`src/rtl/nine_segment_animator_if.sv`:
```
// nine_segment_animator_if: frame write port, playback controls and frame outputs of the animator.
interface nine_segment_animator_if #(
    parameter int DEPTH  = 8,
    parameter int HOLD_W = 24
);
    localparam int AW = $clog2(DEPTH);
    logic              wr_valid;
    logic [8:0]        wr_pattern;
    logic              wr_ready;
    logic              clear;
    logic              start;
    logic              stop;
    logic              pause;
    logic              loop;
    logic [HOLD_W-1:0] hold_cycles;
    logic [8:0]        segments;
    logic [AW-1:0]     frame_idx;
    logic [AW:0]       count;
    logic              playing;
    logic              done;
    modport master (
        output wr_valid, wr_pattern, clear, start, stop, pause, loop, hold_cycles,
        input  wr_ready, segments, frame_idx, count, playing, done
    );
    modport slave (
        input  wr_valid, wr_pattern, clear, start, stop, pause, loop, hold_cycles,
        output wr_ready, segments, frame_idx, count, playing, done
    );
endinterface

```
`src/rtl/nine_segment_animator.sv`:
```
// nine_segment_animator: stores 9-bit frames and plays them back with a programmable per-frame hold.
module nine_segment_animator #(
    parameter int DEPTH  = 8,
    parameter int HOLD_W = 24
) (
    input  logic                    clk,
    input  logic                    rst,
    nine_segment_animator_if.slave  bus
);
    localparam int AW = $clog2(DEPTH);
    localparam int CW = AW + 1;
    typedef enum logic [1:0] {IDLE, PLAY, PAUSE} state_t;
    state_t            state_q, state_d;
    logic [8:0]        mem_q [DEPTH];
    logic [8:0]        segments_q, segments_d;
    logic [AW-1:0]     idx_q, idx_d;
    logic [CW-1:0]     count_q, count_d;
    logic [HOLD_W-1:0] cnt_q, cnt_d, hold_q, hold_d;
    logic              loop_q, loop_d, load_q, load_d, done_q, done_d;
    logic              wr_ready, playing, wr_en;
    assign wr_en = bus.wr_valid && wr_ready;
    always_ff @(posedge clk or posedge rst) begin
        if (rst) begin
            state_q    <= IDLE;
            segments_q <= '0;
            idx_q      <= '0;
            count_q    <= '0;
            cnt_q      <= '0;
            hold_q     <= HOLD_W'(1);
            loop_q     <= 1'b0;
            load_q     <= 1'b0;
            done_q     <= 1'b0;
        end else begin
            state_q    <= state_d;
            segments_q <= segments_d;
            idx_q      <= idx_d;
            count_q    <= count_d;
            cnt_q      <= cnt_d;
            hold_q     <= hold_d;
            loop_q     <= loop_d;
            load_q     <= load_d;
            done_q     <= done_d;
        end
    end
    always_ff @(posedge clk) begin
        if (wr_en) mem_q[count_q[AW-1:0]] <= bus.wr_pattern;
    end
    // The first PLAY cycle only fetches frame 0, so the hold count starts once it is on segments.
    always_comb begin
        state_d = state_q;
        idx_d   = idx_q;
        cnt_d   = cnt_q;
        hold_d  = hold_q;
        loop_d  = loop_q;
        load_d  = load_q;
        done_d  = 1'b0;
        count_d = count_q + CW'(wr_en);
        if (bus.clear) begin
            state_d = IDLE;
            idx_d   = '0;
            cnt_d   = '0;
            count_d = '0;
            load_d  = 1'b0;
        end else if (state_q == IDLE) begin
            if (bus.start && count_q != '0) begin
                state_d = PLAY;
                idx_d   = '0;
                cnt_d   = '0;
                load_d  = 1'b1;
                loop_d  = bus.loop;
                hold_d  = (bus.hold_cycles == '0) ? HOLD_W'(1) : bus.hold_cycles;
            end
        end else if (bus.stop) begin
            state_d = IDLE;
            idx_d   = '0;
            cnt_d   = '0;
            load_d  = 1'b0;
        end else if (bus.pause) begin
            state_d = PAUSE;
        end else begin
            state_d = PLAY;
            if (load_q) begin
                load_d = 1'b0;
            end else if (cnt_q == hold_q - HOLD_W'(1)) begin
                cnt_d = '0;
                if ({1'b0, idx_q} < count_q - CW'(1)) begin
                    idx_d = idx_q + AW'(1);
                end else if (loop_q) begin
                    idx_d = '0;
                end else begin
                    state_d = IDLE;
                    idx_d   = '0;
                    done_d  = 1'b1;
                end
            end else begin
                cnt_d = cnt_q + HOLD_W'(1);
            end
        end
        segments_d = (state_d != IDLE && !load_d) ? mem_q[idx_d] : '0;
    end
    always_comb begin
        wr_ready = (state_q == IDLE) && (count_q < CW'(DEPTH)) && !bus.clear;
        playing  = (state_q != IDLE);
    end
    assign bus.wr_ready  = wr_ready;
    assign bus.playing   = playing;
    assign bus.segments  = segments_q;
    assign bus.frame_idx = idx_q;
    assign bus.count     = count_q;
    assign bus.done      = done_q;
endmodule

```
`src/flat_wrapper.sv`:
```
// flat-port wrapper written by rule: the top's interface ports become plain ports
module nine_segment_animator_flat 
#(
    parameter int DEPTH  = 8,
    parameter int HOLD_W = 24
)
  (clk, rst, bus_wr_valid, bus_wr_pattern, bus_clear, bus_start, bus_stop, bus_pause, bus_loop, bus_hold_cycles, bus_wr_ready, bus_segments, bus_frame_idx, bus_count, bus_playing, bus_done);
  nine_segment_animator_if #(.DEPTH(DEPTH), .HOLD_W(HOLD_W)) bus_i ();
  input  logic clk;
  input  logic rst;
  input wire logic [$bits(bus_i.wr_valid)-1:0] bus_wr_valid;
  input wire logic [$bits(bus_i.wr_pattern)-1:0] bus_wr_pattern;
  input wire logic [$bits(bus_i.clear)-1:0] bus_clear;
  input wire logic [$bits(bus_i.start)-1:0] bus_start;
  input wire logic [$bits(bus_i.stop)-1:0] bus_stop;
  input wire logic [$bits(bus_i.pause)-1:0] bus_pause;
  input wire logic [$bits(bus_i.loop)-1:0] bus_loop;
  input wire logic [$bits(bus_i.hold_cycles)-1:0] bus_hold_cycles;
  output wire logic [$bits(bus_i.wr_ready)-1:0] bus_wr_ready;
  output wire logic [$bits(bus_i.segments)-1:0] bus_segments;
  output wire logic [$bits(bus_i.frame_idx)-1:0] bus_frame_idx;
  output wire logic [$bits(bus_i.count)-1:0] bus_count;
  output wire logic [$bits(bus_i.playing)-1:0] bus_playing;
  output wire logic [$bits(bus_i.done)-1:0] bus_done;
  assign bus_i.wr_valid = bus_wr_valid;
  assign bus_i.wr_pattern = bus_wr_pattern;
  assign bus_i.clear = bus_clear;
  assign bus_i.start = bus_start;
  assign bus_i.stop = bus_stop;
  assign bus_i.pause = bus_pause;
  assign bus_i.loop = bus_loop;
  assign bus_i.hold_cycles = bus_hold_cycles;
  assign bus_wr_ready = bus_i.wr_ready;
  assign bus_segments = bus_i.segments;
  assign bus_frame_idx = bus_i.frame_idx;
  assign bus_count = bus_i.count;
  assign bus_playing = bus_i.playing;
  assign bus_done = bus_i.done;
  nine_segment_animator #(.DEPTH(DEPTH), .HOLD_W(HOLD_W)) u_core (.clk(clk), .rst(rst), .bus(bus_i));
endmodule
```
`config.mk`:
```
export PLATFORM = ihp-sg13g2
export DESIGN_NAME = nine_segment_animator_flat
export DESIGN_NICKNAME = d
export VERILOG_FILES = /design/src/rtl/nine_segment_animator_if.sv /design/src/rtl/nine_segment_animator.sv /design/src/flat_wrapper.sv
export SDC_FILE = /design/constraint.sdc
export NUM_CORES = 1
export LEC_CHECK = 0
export BUFFER_PORTS_ARGS = -buffer_cell sg13g2_buf_4
export CAP_MARGIN = 20
export CORE_MARGIN = 20
export CORE_UTILIZATION = 60
export DETAILED_ROUTE_END_ITERATION = 8
export PLACE_DENSITY = 0.82
export SYNTH_ARGS = -nofsm -noshare
export SYNTH_HDL_FRONTEND = slang
export SYNTH_SLANG_ARGS = --single-unit
```
`constraint.sdc`:
```
create_clock -name clk -period 3.8 [get_ports clk]
set_clock_uncertainty 0.15 [all_clocks]
set_input_delay 0.57 -clock clk [delete_from_list [all_inputs] [get_ports clk]]
set_output_delay 0.57 -clock clk [all_outputs]
set_load 0.03 [all_outputs]
```
==> metrics, run 1 <==
Pwr per Cell Area=290.1 nW/um2; DP HPWL=18.62 mm; drt initial violations=393; Crit Reg-Reg Startpoint=u_core.hold_q[0]; Initial Utilization=61.57%; vias in the first global route=5645; finished layout cell area=16230 um2; I/O pin count=60; CTS tree=done; reg2reg path depth=14; placed cell areas=14660 um2; Seq/Total Area, Yosys=50.49%; most frequent cells in the layout=dfrbpq_1 (141), mux2_1 (128), tiehi (72); wire length of the first global-routing pass=40.19 mm; R2R Setup Slk=0.69 ns; RSZ-0062 raised after global routing=no; Yosys cell types=40; # Taps=0; CP Launch Point=u_core.hold_q[0]; total die area=36480 um2; core area=22220 um2; status=finished, violations left; Rows=39; share of cells above drive strength 1=14.98%; Area contributors post-synth=dfrbpq_1 (50%), mux2_1 (17%), nand3_1 (4.0%), xnor2_1 (2.9%), nor2_1 (2.5%); die height=191 um; H-tree depth=5; failing checks=fanout limit; Post-route DRC=0; Required @ worst endpoint=3.88 ns; area leader, netlist=dfrbpq_1; commonest non-fill, non-tap cell in the layout=dfrbpq_1; Gate Count Post-Synth=687; Final period util=81.91%; Final Worst Setup Slack=0.6873 ns; wire per inst=29.80 um; CP endpoint=u_core.bus.segments[8]; die width=191 um; total setup buffers inserted after CTS=0; # nets final=898; RR Endpoint=u_core.bus.segments[8]; Clock Path Buffers=3; clock latency on the worst-skew pair=0.37 ns; Final Max Tran Viols=0; crit path kind=reg2reg; Syn. warnings=1; Slew @ Worst Pin=0.4565 ns; Arr. time, crit path=3.20 ns; Post-Place Worst Slack=0.7607 ns; initial antenna violation count=0; Slew headroom=81.79%; diode count=0; Crit. End Element=register; fmax=321.3 MHz; port bufs=59; largest net degree at the start of global routing=17; CTS Hold Bufs=0; post-synthesis cell area=13680 um2; Final Setup Violations=0; Max FO, Critical Path=8; Mapped Avg Cell Area=19.91 um2; Num CTS Buffers=49; clk sink count=141; routability congestion estimate from global placement=0.5049; # resized after CTS=0; GRT Residual Overflow=0; Avg Vias per Cell=6.469; register bit count reported by yosys=141; final WL=25.87 mm; root buf cell=buf_8; max_cap viols=0; vias=5615; type of element launching the critical path=register; Max VDD drop=4.239 mV; DR pass1 iterations=4; top cell type's share of synthesized area=50.49%; Final Hold Fails=0; setup TNS=0 ns; Worst Hold Class=reg2reg; max-fanout violation count=1; synthesis-to-layout area growth=18.65%; post-layout min period=3.113 ns; Worst-path clk slew=0.02 ns; total track usage=9.689%; Leakage Power=512.7 nW; ANT nets after route=0
## state kept, by name, indices dropped and copies added, names as in the netlist
signal	count
u_core.mem_q	72
u_core.cnt_q	24
u_core.hold_q	24
u_core.bus.segments	9
u_core.bus.count	4
u_core.bus.frame_idx	3
u_core.state_q	2
u_core.bus.done	1
u_core.load_q	1
u_core.loop_q	1
## cells in the mapped netlist
cell type,number
buf_4,4
mux2_1,128
a21o_1,5
nand3b_1,5
tiehi,1
or3_2,2
o21ai_1,5
mux2_2,8
inv_1,22
nor2b_2,1
inv_4,1
nor3_1,20
and2_1,14
or2_1,4
a21oi_1,12
and4_1,5
nor2_1,48
a22oi_1,2
a21oi_2,1
buf_16,3
nor2_2,1
a221oi_1,8
nor2b_1,9
xor2_1,20
nand4_1,19
dfrbpq_1,141
buf_2,5
and3_1,5
buf_1,32
nand2_1,32
nor4_1,8
nor3_2,3
nor4_2,4
nand3_1,60
xnor2_1,27
mux4_1,1
nand2b_1,6
buf_8,10
or4_2,1
or3_1,4
## logic make-up (layout without fill, tap and decap cells)
group	Yosys count	in the layout	share of synthesized area [%]
other cells	1	72	0.05305
buf+inv	77	187	6.127
flops	141	141	50.49
compound gates	33	33	2.705
mux	137	137	18.42
simple gates	251	251	17.21
xor+xnor	47	47	4.987
## worst max-delay path, stage by stage, from the launching register on
cell and delay [ns]:
dfrbpq_1 0.19, nor2b_1 0.18, buf_1 0.20, nand4_1 0.19, nor4_1 0.20, nor3_1 0.12, a21o_1 0.17, nor4_2 0.26
nand3b_1 0.13, a221oi_1 0.26, buf_1 0.25, buf_1 0.27, mux2_1 0.22, nand3_1 0.06, nand4_1 0.12
## through the flow
step	utilization, %	power [mW]	hold slack (ns)	instances
final	73.05	4.708	0.1652	868
after global routing	73.05	4.844	0.1705	868
after CTS	73.05	4.708	0.1676	868
after detailed placement	65.96	2.904	0.1610	806
after global placement	65.96	2.874	0.1580	806
after floorplan	-	2.787	0.1488	758
## routing by layer
layer   GRT usage [%]  vias to the layer above  wire length, um
Metal4         0.7911                        4             1450
Metal5              0                        -               12
Metal2          27.70                     2595            15020
Metal3          12.25                      215             9389
Metal1              -                     2801                -
## area by class of cell
| class | instances | area, um2 |
|---|---|---|
| Timing Repair Buffer | 102 | 1168 |
| Tie cell | 72 | 522.5 |
| Clock buffer | 49 | 1504 |
| Sequential cell | 141 | 6907 |
| Inverter | 23 | 130.6 |
| Fill cell | 876 | 5988 |
| Clock inverter | 13 | 70.76 |
| Multi-Input combinational cell | 468 | 5928 |
## report_power, final
part / switching, mW / internal, mW
Combinational: 0.218 / 0.269
Clock: 0.542 / 1.26
Sequential: 0.142 / 2.28
Total: 0.902 / 3.81
## worst min path at each step
| stage | startpoint | end | cells past startpoint |
|---|---|---|---|
| after global placement | u_core.mem_q[6][6] | u_core.mem_q[6][6] | 1 |
| after detailed placement | u_core.mem_q[5][1] | u_core.mem_q[5][1] | 1 |
| final | u_core.mem_q[3][5] | u_core.mem_q[3][5] | 1 |
| after CTS | u_core.mem_q[7][3] | u_core.mem_q[7][3] | 1 |
| after floorplan | u_core.mem_q[2][0] | u_core.mem_q[2][0] | 1 |
| after global routing | u_core.mem_q[7][3] | u_core.mem_q[7][3] | 1 |
Power figures use the tool's default switching activity.
==> run 2, diff against run 1 <==
--- a/config.mk
+++ b/config.mk
@@ -5,12 +5,13 @@
 export SDC_FILE = /design/constraint.sdc
 export NUM_CORES = 1
 export LEC_CHECK = 0
+export ABC_AREA = 1
 export BUFFER_PORTS_ARGS = -buffer_cell sg13g2_buf_4
 export CAP_MARGIN = 20
 export CORE_MARGIN = 20
-export CORE_UTILIZATION = 60
+export CORE_UTILIZATION = 54
 export DETAILED_ROUTE_END_ITERATION = 8
-export PLACE_DENSITY = 0.82
+export PLACE_DENSITY = 0.78
 export SYNTH_ARGS = -nofsm -noshare
 export SYNTH_HDL_FRONTEND = slang
 export SYNTH_SLANG_ARGS = --single-unit
==> constraint.sdc (replaced) <==
create_clock -name clk -period 2.78 [get_ports clk]
set_clock_uncertainty 0.15 [all_clocks]
set_input_delay 0.417 -clock clk [delete_from_list [all_inputs] [get_ports clk]]
set_output_delay 0.417 -clock clk [all_outputs]
set_load 0.03 [all_outputs]
==> metrics, run 2 <==
status=finished, violations left; failing checks=fanout limit, setup timing; Leakage Power=566.8 nW; Post-route DRC=0; Post-Place Worst Slack=-0.3395 ns; total track usage=8.963%; Crit. End Element=register; Rows=41; Pwr per Cell Area=353.2 nW/um2; # nets final=1246; top cell type's share of synthesized area=50.80%; Main synth FF type=dfrbpq_1; post-synthesis cell area=13600 um2; area leader, netlist=dfrbpq_1; DP HPWL=19.38 mm; Final Hold Fails=0; Max FO, Critical Path=7; Final Worst Setup Slack=-0.3348 ns; die width=198.7 um; Yosys cell types=34; Slew @ Worst Pin=0.4083 ns; Area contributors post-synth=dfrbpq_1 (51%), nand2_1 (11%), nand3_1 (6.9%), o21ai_1 (6.4%), inv_1 (4.7%); fmax=321.0 MHz; clk sink count=141; Final Setup Violations=12; wire length of the first global-routing pass=41.30 mm; Gate Count Post-Synth=925; Slew headroom=83.72%; Syn. warnings=1; final WL=26.42 mm; register bit count reported by yosys=141; synthesis-to-layout area growth=29.60%; max_cap viols=0; crit path kind=reg2reg; most frequent cell on the critical path=nand3_1; Worst Hold Class=in2reg; Avg Vias per Cell=5.584; clock latency on the worst-skew pair=0.37 ns; Mapped Avg Cell Area=14.70 um2; Synth top cells by count=nand2_1 (207), dfrbpq_1 (141), inv_1 (117), nand3_1 (104), o21ai_1 (96); vias=6790; finished layout cell area=17620 um2; placed cell areas=15630 um2; GRT Residual Overflow=0; Clock Path Buffers=3; port bufs=59; Final period util=112.0%; CP max stage delay=0.19 ns; Required @ worst endpoint=2.89 ns; root buf cell=buf_8; initial antenna violation count=0; fin util=71.78%; final cell count without fillers=1216; DR pass1 iterations=4; # Taps=0; type of element launching the critical path=register; largest net degree at the start of global routing=17; commonest non-fill, non-tap cell in the layout=nand2_1; ANT nets after route=0; max-fanout violation count=1; total die area=39470 um2; wire per inst=21.73 um; placed insts=1138; diode count=0; total power=6.223 mW; drt initial violations=403; die height=198.7 um; routability congestion estimate from global placement=0.4957; Num CTS Buffers=49; share of cells above drive strength 1=17.19%; I/O pin count=60; Max VDD drop=5.445 mV; CTS tree=done; Critical-path top delay cell=dfrbpq_2; Final Max Tran Viols=0; Worst-path clk slew=0.03 ns; most numerous cell in the Yosys netlist=nand2_1; post-layout min period=3.115 ns; core area=24550 um2; Seq/Total Area, Yosys=50.80%; Largest register FFs=72; Initial Utilization=55.39%; most frequent cells in the layout=nand2_1 (202), dfrbpq_1 (140), inv_1 (130); H-tree depth=5; RSZ-0062 raised after global routing=yes; vias in the first global route=6549; Arr. time, crit path=3.22 ns
[run 2: cell types whose count changed in the layout (fill, tap and decap cells not counted), moves of 18 or more]
cell      before  now
buf_1         43   98
inv_1         35  130
nand2_1       32  202
nand2b_1       6   27
xor2_1        20    2
nand3_1       60  104
o21ai_1        5   96
mux2_1       128    5
[run 2: kinds of logic (layout without fill, tap and decap cells)]
logic type             count (synthesis)  in the layout  synth area share [%]
AND/OR/NAND/NOR                      483            483                 29.93
buffers and inverters                158            378                 8.153
flip-flops                           141            141                 50.80
AO/OA/AOI/OAI                        114            114                 7.939
XOR/XNOR                              23             23                 2.455
multiplexers                           5              5                0.6672
other                                  1             72               0.05338
[run 2: metrics by stage]
| step | hold slack [ns] | TNS (ns) |
|---|---|---|
| floorplan | 0.1155 | -2.172 |
| global placement | 0.1250 | -1.828 |
| detailed placement | 0.1303 | -3.003 |
| CTS | 0.007650 | -3.486 |
| global route | 0.01861 | -9.631 |
| finish | 0.06037 | -3.053 |
[run 2: what timing repair did]
action / 4_1_cts / 5_1_grt
endpoints found under the setup margin: 26 / 37
resized for setup: 20 / 28
hold buffers: 0 / 1
setup buffers: 10 / 8
pin swaps: 14 / 20
endpoints found under the hold margin: 0 / 1
[run 2: cell type report]
cell class / count / area [um2]
Clock buffer: 49 / 1504
Clock inverter: 13 / 70.76
Fill cell: 1094 / 6927
Inverter: 120 / 684.0
Multi-Input combinational cell: 625 / 5690
Sequential cell: 141 / 6909
Tie cell: 72 / 522.5
Timing Repair Buffer: 196 / 2241
[run 2: worst max-delay path, delay by kind of cell (launching register included)]
kind            cells  cell delay, ns
flops               1            0.19
buf+inv             7            0.60
simple gates       21            1.94
compound gates      1            0.11
[run 2: worst paths after layout]
| kind | startpoint | endpoint | slack (ns) | cells past startpoint |
|---|---|---|---|---|
| worst max-delay path | u_core.hold_q[0] | u_core.bus.segments[3] | -0.33 | 29 |
| worst min-delay path | bus_clear | u_core.bus.count[3] | 0.06 | 2 |
| worst max register to register | u_core.hold_q[0] | u_core.bus.segments[3] | -0.33 | 29 |
| worst min register to register | u_core.mem_q[0][0] | u_core.mem_q[0][0] | 0.14 | 2 |
| max in group asynchronous | rst | u_core.bus.count[0] | 1.70 | 4 |
| min in group asynchronous | rst | u_core.loop_q | 0.22 | 2 |
[run 2: metal layers]
layer	global-route usage, %	vias to the layer above	wire length (um)	part of all wire [%]
Metal2	23.64	3015	14490	55
Metal4	0	5	1095	4.1
Metal5	0	-	45	0.17
Metal1	-	3576	-	-
Metal3	13.39	194	10790	41
[run 2: where the power goes]
part	switching [mW]	internal [mW]
clock	0.741	1.72
combinational	0.337	0.284
sequential	0.0918	3.05
total	1.17	5.05
==> run 3, diff against run 2 <==
--- a/config.mk
+++ b/config.mk
@@ -12,6 +12,7 @@
 export CORE_UTILIZATION = 54
 export DETAILED_ROUTE_END_ITERATION = 8
 export PLACE_DENSITY = 0.78
+export SKIP_CTS_REPAIR_TIMING = 1
 export SYNTH_ARGS = -nofsm -noshare
 export SYNTH_HDL_FRONTEND = slang
 export SYNTH_SLANG_ARGS = --single-unit
==> metrics, run 3 (synthesis results as in run 2) <==
status=finished, violations left; failing checks=fanout limit, setup timing; final WL=26.97 mm; Worst Hold Launch=bus_hold_cycles[10]; CP max stage delay=0.19 ns; Worst-path clk slew=0.02 ns; diode count=0; Crit. End Element=register; vias=6837; die height=198.7 um; die width=198.7 um; Arr. time, crit path=3.39 ns; Worst Hold Depth=3; Final Setup Violations=36; fmax=304.3 MHz; routability congestion estimate from global placement=0.4957; Pwr per Cell Area=351.9 nW/um2; Avg Vias per Cell=5.636; wire length of the first global-routing pass=40.87 mm; total power=6.243 mW; # nets final=1243; Int Power=5.065 mW; finished layout cell area=17740 um2; Max FO, Critical Path=7; Final period util=118.2%; combinational share of power=10.2%; Post-route DRC=0; Clock power frac=39.5%; vias in the first global route=6527; I/O pin count=60; root buf cell=buf_8; max-fanout violation count=1; Num CTS Buffers=49; Sw Ratio=18.86%; Final Max Tran Viols=0; area of the multi-input gates=5766 um2; H-tree depth=5; clock latency on the worst-skew pair=0.37 ns; drt initial violations=429; Largest register FFs=72; Worst Hold Class=in2reg; # Taps=0; CTS tree=done; Sw Pwr=1.177 mW; Leakage Power=563.5 nW; DP HPWL=19.38 mm; Post-Place Worst Slack=-0.3395 ns; Reg area=6909 um2; commonest non-fill, non-tap cell in the layout=nand2_1; wire per inst=22.23 um; max_cap viols=0; RSZ-0062 raised after global routing=yes; clk sink count=141; most frequent cells in the layout=nand2_1 (200), dfrbpq_1 (140), inv_1 (130); GRT Residual Overflow=0; reg2reg path depth=28; core area=24550 um2; Reg power frac=50.3%; largest net degree at the start of global routing=17; Crit Reg-Reg Startpoint=u_core.hold_q[0]; Clock Path Buffers=3; share of cells above drive strength 1=18.47%; placed cell areas=15630 um2; fillers=1083; Required @ worst endpoint=2.88 ns; Critical-path top delay cell=dfrbpq_2; Max VDD drop=5.508 mV; post-layout min period=3.286 ns; ANT nets after route=0; R2R Setup Slk=-0.51 ns; synthesis-to-layout area growth=30.46%; Final Worst Setup Slack=-0.5057 ns; crit path kind=reg2reg; Slew headroom=84.78%; Slew @ Worst Pin=0.3817 ns; type of element launching the critical path=register; initial antenna violation count=0; Rows=41; Final Hold Fails=0; total die area=39470 um2; Initial Utilization=55.39%; DR pass1 iterations=4; total track usage=8.869%; port bufs=59; CP Launch Point=u_core.hold_q[0]
==> run 3: power groups by stage <==
stage                     logic, mW  clock network [mW]  registers [mW]
after floorplan               0.398                   0            3.14
after detailed placement      0.585                   0            3.16
final                         0.637                2.46            3.14
after global placement        0.574                   0            3.16
after CTS                     0.596                2.47            3.14
after global routing          0.713                2.57            3.16
==> run 3: final timing paths <==
| kind | end |
|---|---|
| max | u_core.bus.segments[5] |
| min | u_core.hold_q[10] |
| max reg2reg | u_core.bus.segments[5] |
| min reg2reg | u_core.mem_q[0][0] |
| max in group asynchronous | u_core.cnt_q[21] |
| min in group asynchronous | u_core.loop_q |
==> run 3: layout make-up <==
class	count	area share [%]
flip-flops and latches	141	38.95
multi-input cells	625	32.50
repair buffers	193	12.91
clock buffers	49	8.479
inverters	120	3.815
tie cells	72	2.946
clock inverters	13	0.3989
==> run 3: layer usage <==
metal | track usage [%] | wire length, um | up-vias
Metal2 | 23.28 | 14780 | 3081
Metal3 | 13.33 | 10980 | 185
Metal1 | - | - | 3571
Metal5 | 0 | 0 | -
Metal4 | 0 | 1204 | 0
==> run 3: critical path, delay by kind of cell, from the launching register on <==
family	cells	cell delay (ns)
DFF	1	0.19
and+or+nand+nor	18	1.97
AOI/OAI and AO/OA	1	0.11
xor gates and xnor gates	1	0.06
buffers and inverters	8	0.66
==> run 3: per-stage QoR <==
stage | utilization (%) | cells | hold slack, ns | setup TNS, ns
after global routing | 72.26 | 1213 | 0.02213 | -15.12
final | 72.26 | 1213 | 0.06091 | -7.089
after floorplan | - | 996 | 0.1155 | -2.172
after CTS | 70.10 | 1200 | 0.007650 | -3.989
after global placement | 63.69 | 1138 | 0.1250 | -1.828
after detailed placement | 63.69 | 1138 | 0.1303 | -3.003
